This run uses the ASAP7 PDK with modified .lib files. The gates' delay, capacitance and power values were changed, so the results differ from those of the original ASAP7. The other PDK files (.lef, .gds, wire RC) are unchanged.

### src/rtl/regfile_stack_ctrl.sv
// Push/pop sequencer for the stacked register file on interrupt entry and mret.
// Single-cycle stack commands, fetch stall, level tracking and sticky over/underflow flags.
module regfile_stack_ctrl #(
    parameter int Depth      = 4,
    parameter int LevelWidth = $clog2(Depth + 1)
) (
    input  logic                  clk_i,
    input  logic                  rst_i,
    input  logic                  entry_req_i,
    input  logic                  exit_req_i,
    input  logic                  clear_err_i,
    output logic [1:0]            command_o,
    output logic                  stall_o,
    output logic                  ack_o,
    output logic [LevelWidth-1:0] level_o,
    output logic                  full_o,
    output logic                  empty_o,
    output logic                  overflow_o,
    output logic                  underflow_o,
    output logic [1:0]            state_o
);

    // Handshake: entry_req_i / exit_req_i act as valid and are held until ack_o;
    // ack_o is the one-cycle ready/completion pulse, and requests are only sampled in IDLE.

    typedef enum logic [1:0] {
        IDLE = 2'd0,
        PUSH = 2'd1,
        POP  = 2'd2,
        DONE = 2'd3
    } state_t;

    localparam logic [1:0] CmdNone = 2'd0;
    localparam logic [1:0] CmdPush = 2'd1;
    localparam logic [1:0] CmdPop  = 2'd2;

    localparam logic [LevelWidth-1:0] LevelMax = LevelWidth'(Depth);
    localparam logic [LevelWidth-1:0] LevelOne = LevelWidth'(1);

    state_t state;

    assign full_o  = (level_o == LevelMax);
    assign empty_o = (level_o == '0);
    assign state_o = state;

    // Outputs are registered alongside the state, so each one is the value for the state being entered.
    always_ff @(posedge clk_i or negedge rst_i) begin
        if (!rst_i) begin
            state       <= IDLE;
            command_o   <= CmdNone;
            stall_o     <= 1'b0;
            ack_o       <= 1'b0;
            level_o     <= '0;
            overflow_o  <= 1'b0;
            underflow_o <= 1'b0;
        end else begin
            command_o <= CmdNone;
            ack_o     <= 1'b0;
            stall_o   <= 1'b1;

            // Placed before the case so that a same-cycle error set overrides the clear.
            if (clear_err_i) begin
                overflow_o  <= 1'b0;
                underflow_o <= 1'b0;
            end

            case (state)
                IDLE: begin
                    if (entry_req_i && !full_o) begin
                        state     <= PUSH;
                        command_o <= CmdPush;
                    end else if (entry_req_i) begin
                        state      <= DONE;
                        overflow_o <= 1'b1;
                        ack_o      <= 1'b1;
                    end else if (exit_req_i && !empty_o) begin
                        state     <= POP;
                        command_o <= CmdPop;
                    end else if (exit_req_i) begin
                        state       <= DONE;
                        underflow_o <= 1'b1;
                        ack_o       <= 1'b1;
                    end else begin
                        stall_o <= 1'b0;
                    end
                end
                PUSH: begin
                    if (level_o != LevelMax) begin
                        level_o <= level_o + LevelOne;
                    end
                    state <= DONE;
                    ack_o <= 1'b1;
                end
                POP: begin
                    if (level_o != '0) begin
                        level_o <= level_o - LevelOne;
                    end
                    state <= DONE;
                    ack_o <= 1'b1;
                end
                DONE: begin
                    state   <= IDLE;
                    stall_o <= 1'b0;
                end
                default: begin
                    state   <= IDLE;
                    stall_o <= 1'b0;
                end
            endcase
        end
    end

endmodule

### config.mk
export PLATFORM = asap7
export DESIGN_NAME = regfile_stack_ctrl
export DESIGN_NICKNAME = d
export VERILOG_FILES = /design/src/rtl/regfile_stack_ctrl.sv
export SDC_FILE = /design/constraint.sdc
export NUM_CORES = 1
export LEC_CHECK = 0
export BUFFER_PORTS_ARGS = -buffer_cell BUFx2_ASAP7_75t_R
export CORE_UTILIZATION = 55
export CORNER = TC
export CTS_CLUSTER_SIZE = 25
export DETAILED_ROUTE_END_ITERATION = 12
export GPL_TIMING_DRIVEN = 1
export HOLD_SLACK_MARGIN = 10.0
export PLACE_DENSITY = 0.83
export SETUP_SLACK_MARGIN = 50.0
export SKIP_LAST_GASP = 1
export SLEW_MARGIN = 40
export SYNTH_ARGS = -nofsm -noshare
export SYNTH_HDL_FRONTEND = slang
export SYNTH_SLANG_ARGS = --single-unit
export TC_NLDM_LIB_FILES = /design/modified/asap7sc7p5t_AO_RVT_TT_nldm_211120.lib /design/modified/asap7sc7p5t_INVBUF_RVT_TT_nldm_220122.lib /design/modified/asap7sc7p5t_OA_RVT_TT_nldm_211120.lib /design/modified/asap7sc7p5t_SIMPLE_RVT_TT_nldm_211120.lib /design/modified/asap7sc7p5t_SEQ_RVT_TT_nldm_220123.lib
### constraint.sdc
# times in ps, capacitances in fF
create_clock -name clk_i -period 365 [get_ports clk_i]
set_input_delay 73 -clock clk_i [delete_from_list [all_inputs] [get_ports clk_i]]
set_output_delay 73 -clock clk_i [all_outputs]
set_load 2 [all_outputs]
### asap7_excerpts/config.mk
# Excerpt of asap7/config.mk
# The design's config.mk overrides what is set with ?=.
export DONT_USE_CELLS          = *x1p*_ASAP7* *xp*_ASAP7*
export DONT_USE_CELLS          += SDF* ICG*
export PLACE_DENSITY ?= 0.60
export MIN_ROUTING_LAYER       ?= M2
export MIN_CLK_ROUTING_LAYER   ?= M4
export MAX_ROUTING_LAYER       ?= M7
### asap7_excerpts/tech.lef
# Excerpt of asap7/lef/asap7_tech_1x_201209.lef
LAYER M1
  TYPE ROUTING ;
  DIRECTION VERTICAL ;
  PITCH 0.036 ;
  WIDTH 0.018 ;
END M1
LAYER M2
  TYPE ROUTING ;
  DIRECTION HORIZONTAL ;
  WIDTH 0.018 ;
  PITCH 0.045 0.036 ;
END M2
LAYER M3
  TYPE ROUTING ;
  DIRECTION VERTICAL ;
  PITCH 0.036 ;
  WIDTH 0.018 ;
END M3
LAYER M4
  TYPE ROUTING ;
  DIRECTION HORIZONTAL ;
  PITCH 0.048 ;
  WIDTH 0.024 ;
END M4
LAYER M5
  TYPE ROUTING ;
  DIRECTION VERTICAL ;
  PITCH 0.048 ;
  WIDTH 0.024 ;
END M5
LAYER M6
  TYPE ROUTING ;
  DIRECTION HORIZONTAL ;
  PITCH 0.064 ;
  WIDTH 0.032 ;
END M6
LAYER M7
  TYPE ROUTING ;
  DIRECTION VERTICAL ;
  PITCH 0.064 ;
  WIDTH 0.032 ;
  TYPE ROUTING ;
  DIRECTION VERTICAL ;
END M7
# Excerpt of asap7/lef/asap7sc7p5t_28_R_1x_220121a.lef
SITE asap7sc7p5t
  CLASS CORE ;
  SIZE 0.054 BY 0.270 ;
END asap7sc7p5t
### asap7_excerpts/setRC.tcl
# Excerpt of asap7/setRC.tcl
# kohm/um and fF/um, for estimates until the routed wires are extracted.
set_layer_rc -layer M2 -resistance 4.62311E-02 -capacitance 1.84542E-01
set_layer_rc -layer M3 -resistance 3.63251E-02 -capacitance 1.53955E-01
set_layer_rc -layer M4 -resistance 2.03083E-02 -capacitance 1.89434E-01
set_layer_rc -layer M5 -resistance 1.93005E-02 -capacitance 1.71593E-01
set_layer_rc -layer M6 -resistance 1.18619E-02 -capacitance 1.76146E-01
set_layer_rc -layer M7 -resistance 1.25311E-02 -capacitance 1.47030E-01
set_wire_rc -signal -resistance 3.23151E-02 -capacitance 1.73323E-01
set_wire_rc -clock -resistance 5.13971E-02 -capacitance 1.44549E-01
### asap7_excerpts/modified/cells.lib
/* modified .lib: these are not the original PDK's values */
/* An excerpt, not the whole library; the values are the modified ones that the flow read. Cells:
   for some kinds of gate, the type with the most instances after synthesis of run 1. Some cells of
   the worst setup path after synthesis of run 1 are included. Delay tables are given for some arcs
   of that path, cut to the rows and columns near its slews and loads. Further tables are examples,
   with their first few index points only. Units and nominal conditions, the same in each file, are
   given once. Everything else is left out. */
/* /design/modified/asap7sc7p5t_AO_RVT_TT_nldm_211120.lib (modified) */
library (asap7sc7p5t_AO_RVT_TT_nldm_211120) {
  delay_model : table_lookup;
  capacitive_load_unit (1,ff);
  leakage_power_unit : "1pW";
  time_unit : "1ps";
  voltage_unit : "1V";
  nom_voltage : 0.7;
  lu_table_template (delay_template_7x7_x1) {
    variable_1 : input_net_transition;
    variable_2 : total_output_net_capacitance;
  }
  cell (AO21x1_ASAP7_75t_R) {
    area : 0.08748;
    leakage_power () {
      value : 166.226;
    }
    pin (Y) {
      direction : output;
      function : "(A1 * A2) + (B)";
      timing () {
        related_pin : "A1";
        timing_sense : positive_unate;
        timing_type : combinational;
        cell_rise (delay_template_7x7_x1) {
          index_1 ("5, 10, 20");
          index_2 ("0.72, 1.44, 2.88");
          values ( \
            "19.8576, 23.7552, 30.8374", \
            "21.1771, 25.0728, 32.1485", \
            "23.6008, 27.5006, 34.5908" \
          );
        }
      }
    }
    pin (A1) {
      direction : input;
      capacitance : 0.717272;
      rise_capacitance : 0.717272;
      fall_capacitance : 0.706248;
    }
    pin (A2) {
      direction : input;
      capacitance : 0.735326;
      rise_capacitance : 0.735326;
      fall_capacitance : 0.734797;
    }
    pin (B) {
      direction : input;
      capacitance : 0.736251;
      rise_capacitance : 0.728218;
      fall_capacitance : 0.736251;
    }
  }
}
/* /design/modified/asap7sc7p5t_INVBUF_RVT_TT_nldm_220122.lib (modified) */
library (asap7sc7p5t_INVBUF_RVT_TT_nldm_211120) {
  lu_table_template (delay_template_7x7_x1) {
    variable_1 : input_net_transition;
    variable_2 : total_output_net_capacitance;
  }
  power_lut_template (power_template_7x7_x1) {
    variable_1 : input_transition_time;
    variable_2 : total_output_net_capacitance;
  }
  cell (BUFx12f_ASAP7_75t_R) {
    area : 0.26244;
    leakage_power () {
      value : 638.465;
    }
    pin (Y) {
      direction : output;
      function : "A";
      timing () {
        related_pin : "A";
        timing_sense : positive_unate;
        timing_type : combinational;
        cell_rise (delay_template_7x7_x1) {
          index_1 ("5, 10, 20");
          index_2 ("5.76, 11.52");
          values ( \
            "17.4641, 20.4415", \
            "19.5051, 22.479", \
            "23.2231, 26.1827" \
          );
        }
      }
    }
    pin (A) {
      direction : input;
      capacitance : 2.69431;
      rise_capacitance : 2.69431;
      fall_capacitance : 2.69262;
    }
  }
  cell (INVx1_ASAP7_75t_R) {
    area : 0.04374;
    leakage_power () {
      value : 47.0661;
    }
    pin (Y) {
      direction : output;
      function : "!A";
      internal_power () {
        related_pin : "A";
        rise_power (power_template_7x7_x1) {
          index_1 ("5, 10");
          index_2 ("0.72, 1.44, 2.88");
          values ( \
            "0.179932, 0.18464, 0.187821", \
            "0.172031, 0.176472, 0.177832" \
          );
        }
      }
    }
    pin (A) {
      direction : input;
      capacitance : 0.805906;
      rise_capacitance : 0.805906;
      fall_capacitance : 0.805541;
    }
  }
  cell (INVx3_ASAP7_75t_R) {
    area : 0.0729;
    pin (Y) {
      direction : output;
      function : "!A";
      timing () {
        related_pin : "A";
        timing_sense : negative_unate;
        timing_type : combinational;
        cell_rise (delay_template_7x7_x1) {
          index_1 ("20, 40, 80");
          index_2 ("1.44, 2.88, 5.76, 11.52");
          values ( \
            "11.3059, 14.6313, 19.8254, 28.6348", \
            "15.0465, 19.8157, 26.9171, 37.4694", \
            "20.2008, 26.7923, 36.5515, 51.2101" \
          );
        }
      }
    }
    pin (A) {
      direction : input;
      capacitance : 2.29692;
      rise_capacitance : 2.29546;
      fall_capacitance : 2.29692;
    }
  }
}
/* /design/modified/asap7sc7p5t_OA_RVT_TT_nldm_211120.lib (modified) */
library (asap7sc7p5t_OA_RVT_TT_nldm_211120) {
  lu_table_template (delay_template_7x7_x1) {
    variable_1 : input_net_transition;
    variable_2 : total_output_net_capacitance;
  }
  cell (OA21x2_ASAP7_75t_R) {
    area : 0.10206;
    leakage_power () {
      value : 284.515;
    }
    pin (Y) {
      direction : output;
      function : "(A1 * B) + (A2 * B)";
      timing () {
        related_pin : "A1";
        timing_sense : positive_unate;
        timing_type : combinational;
        cell_rise (delay_template_7x7_x1) {
          index_1 ("5, 10, 20");
          index_2 ("1.44, 2.88, 5.76");
          values ( \
            "22.928, 26.9368, 33.8947", \
            "24.5812, 28.5873, 35.5366", \
            "28.1796, 32.1248, 39.0863" \
          );
        }
      }
    }
    pin (A1) {
      direction : input;
      capacitance : 0.593512;
      rise_capacitance : 0.585445;
      fall_capacitance : 0.593512;
    }
    pin (A2) {
      direction : input;
      capacitance : 0.625833;
      rise_capacitance : 0.624799;
      fall_capacitance : 0.625833;
    }
    pin (B) {
      direction : input;
      capacitance : 0.61274;
      rise_capacitance : 0.61274;
      fall_capacitance : 0.604669;
    }
  }
}
/* /design/modified/asap7sc7p5t_SIMPLE_RVT_TT_nldm_211120.lib (modified) */
library (asap7sc7p5t_SIMPLE_RVT_TT_nldm_211120) {
  lu_table_template (delay_template_7x7_x1) {
    variable_1 : input_net_transition;
    variable_2 : total_output_net_capacitance;
  }
  power_lut_template (power_template_7x7_x1) {
    variable_1 : input_transition_time;
    variable_2 : total_output_net_capacitance;
  }
  cell (AND3x1_ASAP7_75t_R) {
    area : 0.08748;
    leakage_power () {
      value : 120.912;
    }
    pin (Y) {
      direction : output;
      function : "(A * B * C)";
      internal_power () {
        related_pin : "C";
        rise_power (power_template_7x7_x1) {
          index_1 ("5, 10, 20");
          index_2 ("0.72, 1.44, 2.88");
          values ( \
            "0.0961498, 0.100344, 0.104852", \
            "0.092988, 0.09699, 0.101525", \
            "0.0883267, 0.0919577, 0.0942104" \
          );
        }
      }
    }
    pin (A) {
      direction : input;
      capacitance : 0.872837;
      rise_capacitance : 0.871871;
      fall_capacitance : 0.872837;
    }
    pin (B) {
      direction : input;
      capacitance : 0.818462;
      rise_capacitance : 0.818462;
      fall_capacitance : 0.800829;
    }
    pin (C) {
      direction : input;
      capacitance : 0.817389;
      rise_capacitance : 0.817389;
      fall_capacitance : 0.79813;
    }
  }
  cell (AND3x4_ASAP7_75t_R) {
    area : 0.20412;
    pin (Y) {
      direction : output;
      function : "(A * B * C)";
      timing () {
        related_pin : "B";
        timing_sense : positive_unate;
        timing_type : combinational;
        cell_rise (delay_template_7x7_x1) {
          index_1 ("20, 40, 80");
          index_2 ("2.88, 5.76");
          values ( \
            "37.6003, 42.698", \
            "42.9422, 48.059", \
            "51.0868, 56.3571" \
          );
        }
      }
    }
    pin (A) {
      direction : input;
      capacitance : 1.47247;
      rise_capacitance : 1.47037;
      fall_capacitance : 1.47247;
    }
    pin (B) {
      direction : input;
      capacitance : 1.41021;
      rise_capacitance : 1.41021;
      fall_capacitance : 1.35623;
    }
    pin (C) {
      direction : input;
      capacitance : 1.45749;
      rise_capacitance : 1.45749;
      fall_capacitance : 1.40195;
    }
  }
  cell (NAND2x1_ASAP7_75t_R) {
    area : 0.08748;
    leakage_power () {
      value : 83.0243;
    }
    pin (Y) {
      direction : output;
      function : "(!A) + (!B)";
      timing () {
        related_pin : "A";
        timing_sense : negative_unate;
        timing_type : combinational;
        cell_rise (delay_template_7x7_x1) {
          index_1 ("5, 10");
          index_2 ("0.72, 1.44, 2.88");
          values ( \
            "11.8299, 15.2091, 21.8", \
            "13.7854, 17.2756, 23.8445" \
          );
        }
      }
    }
    pin (A) {
      direction : input;
      capacitance : 0.980281;
      rise_capacitance : 0.980281;
      fall_capacitance : 0.944431;
    }
    pin (B) {
      direction : input;
      capacitance : 0.980428;
      rise_capacitance : 0.978955;
      fall_capacitance : 0.980428;
    }
  }
  cell (OR3x1_ASAP7_75t_R) {
    area : 0.08748;
    leakage_power () {
      value : 78.0413;
    }
    pin (Y) {
      direction : output;
      function : "(A) + (B) + (C)";
      timing () {
        related_pin : "A";
        timing_sense : positive_unate;
        timing_type : combinational;
        cell_rise (delay_template_7x7_x1) {
          index_1 ("5, 10, 20");
          index_2 ("0.72, 1.44");
          values ( \
            "11.5751, 14.2375", \
            "13.0329, 15.6904", \
            "15.5342, 18.1981" \
          );
        }
      }
    }
    pin (A) {
      direction : input;
      capacitance : 0.757132;
      rise_capacitance : 0.757132;
      fall_capacitance : 0.754447;
    }
    pin (B) {
      direction : input;
      capacitance : 0.707919;
      rise_capacitance : 0.693431;
      fall_capacitance : 0.707919;
    }
    pin (C) {
      direction : input;
      capacitance : 0.708285;
      rise_capacitance : 0.692445;
      fall_capacitance : 0.708285;
    }
  }
  cell (TIEHIx1_ASAP7_75t_R) {
    area : 0.04374;
    leakage_power () {
      value : 1.14865;
    }
    pin (H) {
      direction : output;
      function : "1";
    }
  }
  cell (XNOR2x2_ASAP7_75t_R) {
    area : 0.16038;
    leakage_power () {
      value : 366.632;
    }
    pin (Y) {
      direction : output;
      function : "(A * B) + (!A * !B)";
      timing () {
        related_pin : "A";
        timing_sense : positive_unate;
        timing_type : combinational;
        when : "B";
        cell_rise (delay_template_7x7_x1) {
          index_1 ("5, 10, 20");
          index_2 ("1.44, 2.88, 5.76");
          values ( \
            "30.1645, 35.2553, 43.9976", \
            "31.755, 36.845, 45.5891", \
            "34.8517, 39.9249, 48.6365" \
          );
        }
      }
    }
    pin (A) {
      direction : input;
      capacitance : 0.982382;
      rise_capacitance : 0.978077;
      fall_capacitance : 0.982382;
    }
    pin (B) {
      direction : input;
      capacitance : 0.949751;
      rise_capacitance : 0.949751;
      fall_capacitance : 0.844128;
    }
  }
}
/* /design/modified/asap7sc7p5t_SEQ_RVT_TT_nldm_220123.lib (modified) */
library (asap7sc7p5t_SEQ_RVT_TT_nldm_220123) {
  lu_table_template (delay_template_7x7) {
    variable_1 : input_net_transition;
    variable_2 : total_output_net_capacitance;
  }
  power_lut_template (passive_power_template_7x1) {
    variable_1 : input_transition_time;
  }
  cell (DFFASRHQNx1_ASAP7_75t_R) {
    area : 0.37908;
    leakage_power () {
      value : 323.182;
    }
    pin (QN) {
      direction : output;
      function : "IQN";
      timing () {
        related_pin : "CLK";
        timing_sense : non_unate;
        timing_type : rising_edge;
        cell_fall (delay_template_7x7) {
          index_1 ("5, 10");
          index_2 ("2.88, 5.76");
          values ( \
            "67.8883, 81.4518", \
            "69.6349, 83.1982" \
          );
        }
      }
    }
    pin (CLK) {
      direction : input;
      capacitance : 0.499931;
      rise_capacitance : 0.499931;
      fall_capacitance : 0.497984;
      internal_power () {
        when : "(!D * !RESETN * !SETN * !QN)";
        rise_power (passive_power_template_7x1) {
          index_1 ("5, 10");
          values ( \
            "0.245653, 0.242979" \
          );
        }
      }
    }
    pin (D) {
      direction : input;
      capacitance : 0.606613;
      rise_capacitance : 0.606613;
      fall_capacitance : 0.603455;
    }
    pin (RESETN) {
      direction : input;
      capacitance : 0.798973;
      rise_capacitance : 0.798973;
      fall_capacitance : 0.79631;
    }
    pin (SETN) {
      direction : input;
      capacitance : 1.16581;
      rise_capacitance : 1.16342;
      fall_capacitance : 1.16581;
    }
    ff (IQN,IQNN) {
      clear : "!SETN";
      clocked_on : "CLK";
      next_state : "!D";
      preset : "!RESETN";
    }
  }
}
(results with the modified .lib)
Use of the excerpt's cells after synthesis of run 1
Cells by type: DFFASRHQNx1 (count 11, total area 4.170 µm²); INVx1 (count 11, total area 0.481 µm²); AND3x1 (count 5, total area 0.437 µm²); OR3x1 (count 5, total area 0.437 µm²); AO21x1 (count 4, total area 0.350 µm²); OA21x2 (count 3, total area 0.306 µm²); NAND2x1 (count 2, total area 0.175 µm²); BUFx12f (count 1, total area 0.262 µm²); AND3x4 (count 1, total area 0.204 µm²); XNOR2x2 (count 1, total area 0.160 µm²); INVx3 (count 1, total area 0.073 µm²); TIEHIx1 (count 1, total area 0.044 µm²); other types (11) (count 18, total area 1.822 µm²); total (count 64, total area 8.923 µm²).

Cell delays on the worst setup path before layout of run 1
No wires, ideal clock.

Kind: flip-flop to output port. Launch clock arrival: 0.0 ps.

Arc by arc: DFFASRHQNx1 (timing arc CLK to QN, transitions rise to fall, slew at the input 0.0 ps, load capacitance 5.06 fF, arc delay 76.4 ps, arrival at the output 76.4 ps); INVx3 (timing arc A to Y, transitions fall to rise, slew at the input 52.5 ps, load capacitance 5.27 fF, arc delay 28.6 ps, arrival at the output 105.0 ps); AND3x4 (timing arc B to Y, transitions rise to rise, slew at the input 32.9 ps, load capacitance 4.08 fF, arc delay 43.2 ps, arrival at the output 148.2 ps).

Arrival: 148.2 ps. Data required time: 292.0 ps. Slack: 143.8 ps.

(results with the modified .lib)
==> run metrics, run 1 <==
outcome finished, final reports clean; Core ar. between 15 and 20 um^2; post-synthesis async set-or-reset flop share 100%; die width 6.03 um; grt ovf 0; M2 Routed Length about 55 um; DR pass1 iterations 2; number of global-route vias before repair 589; Max Cap Violations 0; Place WS 118 ps; Worst-Skew Late Latency 48 ps; Setup Skew 3.95 ps; Layout Utilization 74.8%; # nets final roughly 100; Via Count 636; R2R depth 3; CP top delay family flip-flops; synthesis-to-finish area growth 26.6%; final setup violation count 0; PD cells 18800 nW/um^2; port bufs 17; Placement Rows 14; Setup TNS 0 ps; ANT cells 0; CTS root buf BUFx2; Critical-path top delay cell DFFASRHQNx1; Synth area leader DFFASRHQNx1; Critical Path AT 234 ps; post-route cell area 11.3 um^2; Synth Instances 64; DRC 0; Seq cells post-synth 11; RePlAce Congestion 0.510; overall power 213 uW; first-pass GRT wire length ~250 um; critical path cell sequence INVx3, AND3x4, BUFx2; Starting DRT DRC Count 4; Vias/cell 5.26; Register Area 4.17 um^2; Fmax between 3000 and 4000 MHz; Worst Tran Pin Value 127 ps; CTS tree done; Final Hold Fails 0; max incr delay on CP 89 ps; clock sink count 11; Primary FF master, synth DFFASRHQNx1; share of layout cells above drive strength 1 43.0%; Initial Utilization 59.1%; Post-Route WL 153 um; Setup crit end kind primary output; M3 wire len 72 um; top-area cell type share of the netlist area a little under half; M4 WL post-DR 17 um; PostCTS Resize Cnt 0; Multi-input gate area 3.41 um^2; DR WL/cell about 1.3 um; gr usage total 5.65%; cell area after synthesis 8.92 um^2; worst-path fanout max 5; Post-CTS Setup Inserts 0; placed inst area around 11 um^2; io pins 18; Post-Layout Cell Count 121; dpl cells between 100 and 150; Bufs and invs on worst path 2; post-synthesis area per instance about 0.14 um^2; Die ar. 36.3 um^2; DP Wirelength 117 um; Adder-Cell Fraction of Synth Area 0%; Synth warnings 1; clk buf depth 2; RSZ-0062 raised after global routing no; LEAKAGE 8.23 nW; H-tree depth 1; XOR/XNOR share of the synthesized area 1.80%; pin count of the biggest net entering global routing 12; largest family of logic cells by synthesized area simple AND/OR/NAND/NOR gates; Critical Path Start Type flop; fin. max-slew vios 0; Hold WC Path Type in -> async; Final Worst Setup Slack ~58 ps; # fillers 93; CTS Buf Count 3; Hold Slack around 25 ps; post-synthesis cell type count 23; Worst IR Drop VDD ~4.7 mV; hold buffer count at cts 0; crit share post-route roughly 84%; Worst path depth 3; Worst EP required 292 ps; fin crit period 307 ps; Die H 6.03 um; max_slew headroom between 60% and 70%; post-synthesis simple-gate area fraction 22.7%; kind of critical path reg -> out; CTS clock-pin slew for the worst setup and hold paths 27 ps; post-synthesis compound-gate area fraction ~14%; post-route ant nets 0; largest cells by area after synthesis DFFASRHQNx1 47%, INVx1 5.4%, AND3x1 4.9%; register area share after synthesis 46.7%
-- final cells by class --
class	count	area share, %
clock buffer	4	2.58
inverter	16	7.87
multi-input combinational	34	30.2
sequential	11	36.9
tap	28	7.23
tie	11	4.26
timing repair buffer	17	11.0
-- synthesized netlist by cell type (2+ instances only) --
| master | count |
|---|---|
| NAND2x1 | 2 |
| OR3x1 | 5 |
| INVx1 | 11 |
| AND2x2 | 4 |
| OA21x2 | 3 |
| AO21x1 | 4 |
| OR4x1 | 2 |
| INVx2 | 2 |
| AND3x1 | 5 |
| AO32x1 | 2 |
| DFFASRHQNx1 | 11 |
| OA211x2 | 2 |
-- final timing paths --
path | startpoint | to | slack, ps
min in group clk_i | entry_req_i | command_o[0] | 56
max | level_o[2] | full_o | 58
min | rst_i | level_o[2] | 25
max in group asynchronous | rst_i | command_o[1] | 320
max reg2reg | state_o[1] | level_o[0] | 117
min reg2reg | underflow_o | underflow_o | 78
-- worst register-to-register path, stage delays in order (launching register included) --
cell,delay (ps)
DFFASRHQNx1,112
OA211x2,75
AO21x1,29
AO21x2,29
-- power breakdown --
part	leakage [nW]	internal (mW)	switching, mW
sequential	2.01	0.0448	0.0257
combinational	6.01	0.0681	0.0514
clock	0.213	0.00996	0.0126
total	8.23	0.123	0.0897
-- cell families after synthesis --
group	count (synthesis)
flops	11
other cells	1
compound gates	12
buf+inv	18
xor+xnor	1
simple gates	21
-- routing by layer --
metal,global-route usage [%],up-vias,part of all wire (%)
M1,-,253,-
M2,11.6,327,36
M3,10.7,43,47
M4,2.86,13,11
M5,2.70,0,5.9
M6,0,0,0
M7,0,-,0
-- registers in the layout (all words and copies together), names as in the netlist --
| register | flops |
|---|---|
| command_o | 2 |
| underflow_o | 1 |
| ack_o | 1 |
| state_o | 2 |
| stall_o | 1 |
| level_o | 3 |
| overflow_o | 1 |
-- cells in the final DEF, fill, tap and decap left out --
cell type / instances
TIEHIx1: 11
INVx1: 11
OR4x1: 2
OR3x1: 5
AND2x2: 4
OR2x4: 1
XNOR2x2: 1
AND3x4: 1
INVx5: 1
AND3x2: 1
DFFASRHQNx1: 11
AND3x1: 5
OA211x2: 2
INVx2: 2
AO21x1: 4
NAND2x1: 2
INVx6: 1
INVx3: 1
AO21x2: 1
AO32x1: 2
OA21x2: 3
BUFx2: 21
Note: power is estimated with default switching activity, not from simulation.
==> run 2, diff against run 1 <==
- ABC_AREA: not set -> 1
- CORE_UTILIZATION: 55 -> 51
- PLACE_DENSITY: 0.83 -> 0.78
- clock period: 365 -> 290 ps (I/O delays scaled with it)
(results with the modified .lib)
==> run 2 against run 1 <==
  * Global-route usage up 0.77 points
  * Hold slack worse by 2.5 ps
  * Combinational power up 110%
  * Highest routed layer unchanged
  * Critical path type is now reg -> reg
  * Sequential share of layout area down 6.3 points
  * Total power up 69%
  * Clock-buffer cell count unchanged
==> run metrics, run 2 <==
PD cells 26300 nW/um^2 (+40%); LEAKAGE 9.66 nW (+17%); DR pass1 iterations 2 (unchanged); crit share post-route a little over nine tenths; register area share after synthesis 46.1% (-0.60 points); Critical Path Start Type flop; cell area after synthesis 9.04 um^2 (+1.3%); Final Hold Fails 0 (unchanged); Critical Path AT 310 ps (+76 ps); DR WL/cell 1.21 um (-4.1%); count leader, synth INVx1; Placement Rows 15 (+1); P_int 196 uW (+59%); number of global-route vias before repair 660 (+12%); kind of critical path reg -> reg; Worst Tran Pin Value 68.4 ps (-58.9 ps); post-route ant nets 0 (unchanged); CTS root buf BUFx2; # nets final 117 (+18%); Synth warnings 1 (unchanged); first-pass GRT wire length 286 um (+13%); max reg flops 3 (unchanged); Fmax 3620 MHz; Primary FF master, synth DFFASRHQNx1; Via Count 674 (+6.0%); Synth area leader DFFASRHQNx1; max_slew headroom 78.6% (+18 points); Core ar. 16.8 um^2 (+11%); Switching Power 164 uW (+82%); sequential share of power 23.1% (-10 points); clock sink count 11 (unchanged); # fillers 86 (-7.5%); Worst EP required 323 ps (+31 ps); overall power 359 uW (+69%); Die ar. 38.6 um^2 (+6.2%); M3 wire len 80 um (+11%); Initial Utilization 53.7% (-5.4 points); synthesis-to-finish area growth 51.0%; Logic pwr share 68.9% (+13 points); Setup crit end kind flop; ANT cells 0 (unchanged); Die H 6.21 um (+3.0%); grt ovf 0 (unchanged); DP Wirelength 122 um (+4.6%); largest cells by area after synthesis DFFASRHQNx1 46%, NAND2x1 6.8%, INVx1 5.8%; outcome finished, final reports clean; clk buf depth 2 (unchanged); dpl cells 122 (+4.3%); pin count of the biggest net entering global routing 12 (unchanged); Seq cells post-synth 11 (unchanged); synth cell count leaders 12 x INVx1, 11 x DFFASRHQNx1, 7 x NAND2x1, 5 x NOR2x1; port bufs 17 (unchanged); most frequent cells in the layout 16 x BUFx3, 15 x BUFx2, 11 x INVx1, 11 x DFFASRHQNx1, 11 x TIEHIx1; Setup Skew 3.73 ps (-0.218 ps); DRC 0 (unchanged); Sw Ratio 45.5% (+3.3 points); Worst-Skew Late Latency 49 ps (about the same); gr usage total 6.42% (+0.77 points); M2 Routed Length 59 um (+7.3%); Post-Layout Cell Count 141 (+17%); post-synthesis async set-or-reset flop share 100% (unchanged); final setup violation count 0 (unchanged); io pins 18 (unchanged); fin crit period 276 ps; M4 WL post-DR 20 um (+18%); post-synthesis cell type count 19 (-17%); CTS tree done; Vias/cell 4.78 (-9.1%); RSZ-0062 raised after global routing yes; top-area cell type share of the netlist area 46.1% (-0.60 points); Worst IR Drop VDD 8.63 mV (+84%); clock power share 8.0% (-2.6 points); Post-Route WL 171 um (+12%); die width 6.21 um (+3.0%); Synth Instances 65 (+1.6%); H-tree depth 1 (unchanged); fin. max-slew vios 0 (unchanged); Max Cap Violations 0 (unchanged); CTS Buf Count 3 (unchanged); share of layout cells above drive strength 1 48.6% (+5.6 points); Starting DRT DRC Count 4 (unchanged); RePlAce Congestion 0.471 (-7.7%); Reg with most FFs level_o; Setup TNS 0 ps (unchanged); worst-path fanout max 3 (-2); most common library cell in the layout ignoring fill and taps BUFx3; CTS clock-pin slew for the worst setup and hold paths 26 ps (about the same); Hold WC Path Type in -> reg; post-synthesis area per instance 0.139 um^2 (-0.25%)
-- run 2: cell types whose count changed after synthesis, sizes merged, moves of 3 or more --
cell	delta
NAND2	+8
AND3	-6
OA21	-3
NOR2	+6
AND2	-4
AO21	-5
XOR2	+3
INV	+3
OAI21	+4
-- run 2: per-layer routing --
metal | part of all wire, % | vias to the layer above | global-route usage (%)
M1 | - | 268 | -
M2 | 35 | 344 | 12.8
M3 | 47 | 49 | 11.9
M4 | 12 | 13 | 3.40
M5 | 6.4 | 0 | 3.72
M6 | 0 | 0 | 0
M7 | 0 | - | 0
-- run 2: cell type report --
cell class	count	area, um^2	share of cell area, %
tie cells	11	0.481	3.53
multi-input cells	34	3.89	28.5
repair buffers	32	2.93	21.5
well taps	30	0.875	6.41
flip-flops and latches	11	4.17	30.6
inverters	19	1.01	7.37
clock buffers	4	0.292	2.14
-- run 2: stage by stage --
| step | worst slack [ps] | cell area (um^2) | hold WS (ps) | utilization, % |
|---|---|---|---|---|
| after floorplan | 33.6 | 9.54 | 36.6 | - |
| after global placement | 28.3 | 11.6 | 59.6 | 69.2 |
| after detailed placement | 22.2 | 11.6 | 60.6 | 69.2 |
| after CTS | 17.9 | 13.3 | 10.2 | 79.2 |
| after global routing | 6.32 | 13.6 | 20.4 | 81.0 |
| final | 13.7 | 13.6 | 22.8 | 81.0 |
-- run 2: kinds of logic after synthesis --
| group | share of synthesized area (%) |
|---|---|
| flip-flops | 46.1 |
| XOR/XNOR | 5.48 |
| AND/OR/NAND/NOR | 29.2 |
| AO/OA/AOI/OAI | 7.74 |
| buffers and inverters | 11.0 |
| other | 0.484 |
-- run 2: what timing repair did --
action / CTS / global route
hold buffers: 0 / 1
endpoints found under the hold margin: 0 / 8
resized for setup: 8 / 4
setup buffers: 13 / 1
pin swaps: 6 / 1
setup endpoints to repair: 10 / 12
-- run 2: path summary, 6_finish.rpt --
| path | slack [ps] | start | endpoint | depth (start not counted) |
|---|---|---|---|---|
| hold / removal | 23 | clear_err_i | overflow_o | 2 |
| setup reg to reg | 14 | level_o[0] | level_o[0] | 7 |
| max in group asynchronous | 242 | rst_i | stall_o | 2 |
| min in group asynchronous | 28 | rst_i | state_o[1] | 2 |
| setup / recovery | 14 | level_o[0] | level_o[0] | 7 |
| hold reg to reg | 59 | underflow_o | underflow_o | 1 |
-- run 2: power by group through the flow --
| stage | logic [mW] | clock network [mW] | registers [mW] |
|---|---|---|---|
| CTS | 0.238 | 0.0284 | 0.0823 |
| floorplan | 0.151 | 0 | 0.0853 |
| detailed placement | 0.184 | 0 | 0.0877 |
| global route | 0.258 | 0.0305 | 0.0841 |
| finish | 0.248 | 0.0286 | 0.0830 |
| global placement | 0.181 | 0 | 0.0870 |
-- run 2: worst max-delay path: stages, from the launching register on --
cell         delay [ps]
DFFASRHQNx1          86
NAND2x2              36
BUFx6f               30
INVx4                10
AOI21x1              28
INVx2                18
NAND2x2              19
XOR2x1               32
==> run 3, diff against run 2 <==
- clock period: 290 -> 258 ps (I/O delays scaled with it)
(results with the modified .lib)
==> run 3 against run 2 <==
  * The flow now finishes with violations (setup timing)
  * Sequential power is 7.2% higher
  * Sequential share of layout area fell by 4.0 points
  * Hold slack got worse by 8.0 ps
  * Core utilization up 12 points
  * Clock power up 12%
  * Largest power group unchanged
  * Highest routed layer unchanged
==> run metrics, run 3 (same netlist as run 2, synthesis figures left out) <==
outcome finished, violations left; failing checks setup timing; R2R Path End ack_o; DR pass1 iterations 2 (unchanged); Max Cap Violations 0 (unchanged); Critical Path AT 230 ps (-79 ps); H-tree depth 1 (unchanged); io pins 18 (unchanged); DRC 0 (unchanged); Logic pwr share 74.9% (+6.0 points); Worst IR Drop VDD 12.3 mV (+43%); Initial Utilization 53.7% (unchanged); dpl cells 128 (+4.9%); R2R depth 7 (unchanged); CTS Buf Count 3 (unchanged); CTS tree done; first-pass GRT wire length 327 um (+14%); share of layout cells above drive strength 1 59.8% (+11 points); Setup Skew 3.78 ps (+0.0490 ps); Switching Power 221 uW (+35%); Hold WC Path Type in -> reg; port bufs 17 (unchanged); Post-Route WL 246 um (+44%); Fmax 3550 MHz; crit share post-route 109%; PD cells 30800 nW/um^2 (+17%); Critical-path top delay cell DFFASRHQNx1; most frequent cells in the layout 21 x BUFx3, 13 x BUFx6f, 12 x BUFx2; gr usage total 7.26% (+0.84 points); DR WL/cell 1.62 um (+33%); Final Hold Fails 0 (unchanged); busiest grt layer M3; CP top delay family buffers and inverters; Worst EP required 206 ps (-117 ps); Die ar. 38.6 um^2 (unchanged); RSZ-0062 raised after global routing yes; P_int 261 uW (+33%); kind of critical path reg -> out; Bufs and invs on worst path 4 (+1); Worst Hold Depth 2 (unchanged); critical path cell sequence BUFx3, INVx2, OR3x1, INVx1, BUFx3; worst-path fanout max 2 (-1); grt M3 use 15.7% (+3.8 points); # nets final 128 (+9.4%); Vias/cell 5.44 (+14%); Setup TNS -73.6 ps (-73.6 ps); grt ovf 0 (unchanged); RePlAce Congestion 0.472 (+0.25%); RR Startpoint level_o[0]; synthesis-to-finish area growth 73.4%; clock power share 6.6% (-1.4 points); Core ar. 16.8 um^2 (unchanged); most common library cell in the layout ignoring fill and taps BUFx3; CTS clock-pin slew for the worst setup and hold paths 28 ps (+2 ps); max_slew headroom 80.6% (+2.0 points); M4 Use GR 2.69% (-0.70 points); max incr delay on CP 74 ps (-12 ps); placed inst area 12.2 um^2 (+4.5%); post-route cell area 15.7 um^2 (+15%); cell repeated most along the worst path BUFx3; number of global-route vias before repair 743 (+13%); r2r setup slk -12 ps (-26 ps); Worst Tran Pin Value 61.9 ps (-6.43 ps); clk buf depth 2 (unchanged); final setup violation count 8 (+8); max reg flops 3 (unchanged); pin count of the biggest net entering global routing 12 (unchanged); Starting DRT DRC Count 5 (+1); die width 6.21 um (unchanged); overall power 482 uW (+34%); Reg with most FFs level_o; Die H 6.21 um (unchanged); sequential share of power 18.5% (-4.6 points); Post-Layout Cell Count 152 (+7.8%); fin crit period about 280 ps; GR M2 Demand/Resource 14.3% (+1.5 points); Setup crit end kind primary output; LEAKAGE 12.3 nW (+27%); Final Worst Setup Slack -23.7 ps (-37.5 ps); clock sink count 11 (unchanged); post-route ant nets 0 (unchanged); fin. max-slew vios 0 (unchanged); Sw Ratio 45.9% (+0.33 points); Worst-Skew Late Latency 49 ps (about the same); CTS root buf BUFx2; Via Count 827 (+23%); Placement Rows 15 (unchanged); ANT cells 0 (unchanged); Critical Path Start Type flop; Hold Path Origin clear_err_i; DP Wirelength 127 um (+3.8%); worst min-delay path endpoint overflow_o
[run 3: cell types whose count changed in the layout (fill, tap and decap cells not counted), moves of 2 or more]
| cell | before | now |
|---|---|---|
| BUFx3 | 16 | 21 |
| NAND2x1 | 6 | 2 |
| INVx2 | 5 | 7 |
| BUFx2 | 15 | 12 |
| NAND2x2 | 4 | 8 |
| BUFx6f | 5 | 13 |
| INVx1 | 11 | 9 |
[run 3: worst max path at each step]
stage | startpoint | to | slack, ps | cells past startpoint
2_1_floorplan | level_o[1] | level_o[0] | 3 | 6
3_3_place_gp | level_o[1] | level_o[2] | 10 | 6
3_5_place_dp | level_o[1] | level_o[2] | 10 | 6
4_1_cts | level_o[0] | full_o | -23 | 5
5_1_grt | level_o[0] | full_o | -30 | 5
6_report | level_o[0] | full_o | -24 | 5
[run 3: power groups by stage]
stage | logic, mW | registers [mW] | clock network, mW
finish | 0.361 | 0.0890 | 0.0320
detailed placement | 0.232 | 0.0929 | 0
global placement | 0.231 | 0.0920 | 0
global route | 0.372 | 0.0902 | 0.0338
floorplan | 0.170 | 0.0959 | 0
CTS | 0.312 | 0.0878 | 0.0319
[run 3: stage by stage]
| step | hold WS (ps) | setup WS, ps | utilization [%] |
|---|---|---|---|
| 6_report | 14.7 | -23.7 | 93.1 |
| 5_1_grt | 13.9 | -30.3 | 93.1 |
| 4_1_cts | 15.3 | -22.8 | 86.1 |
| 3_5_place_dp | 60.2 | 9.76 | 72.3 |
| 3_3_place_gp | 59.7 | 9.99 | 72.3 |
| 2_1_floorplan | 30.2 | 2.53 | - |
[run 3: routing by layer]
metal  vias up  share of wire [%]  routed length [um]
M1         289                  -                   -
M2         447                 32                  78
M3          78                 52                 128
M4          13                 12                  29
M5           0                3.7                   9
M6           0                  0                   0
M7           -                  0                   0
[run 3: worst reg2reg max path: stages, from the launching register on]
cell and delay (ps):
DFFASRHQNx1 74, BUFx3 32, INVx2 10, OR3x1 28, BUFx3 25, BUFx6f 20, OR3x1 34, NAND3x1 26
[run 3: area by class of cell]
type / instances / area [um^2]
fill: 52 / 1.17
tie: 11 / 0.481
clock inverter: 1 / 0.0583
tap: 30 / 0.875
multi-input combinational: 34 / 4.42
clock buffer: 3 / 0.219
sequential: 11 / 4.17
timing repair buffer: 43 / 4.39
inverter: 19 / 1.06
[run 3: repair_timing]
action	in CTS	in global routing
resized for setup	25	7
hold buffers	1	0
setup endpoints to repair	20	20
pin swaps	6	10
setup buffers	11	8
endpoints found under the hold margin	11	0
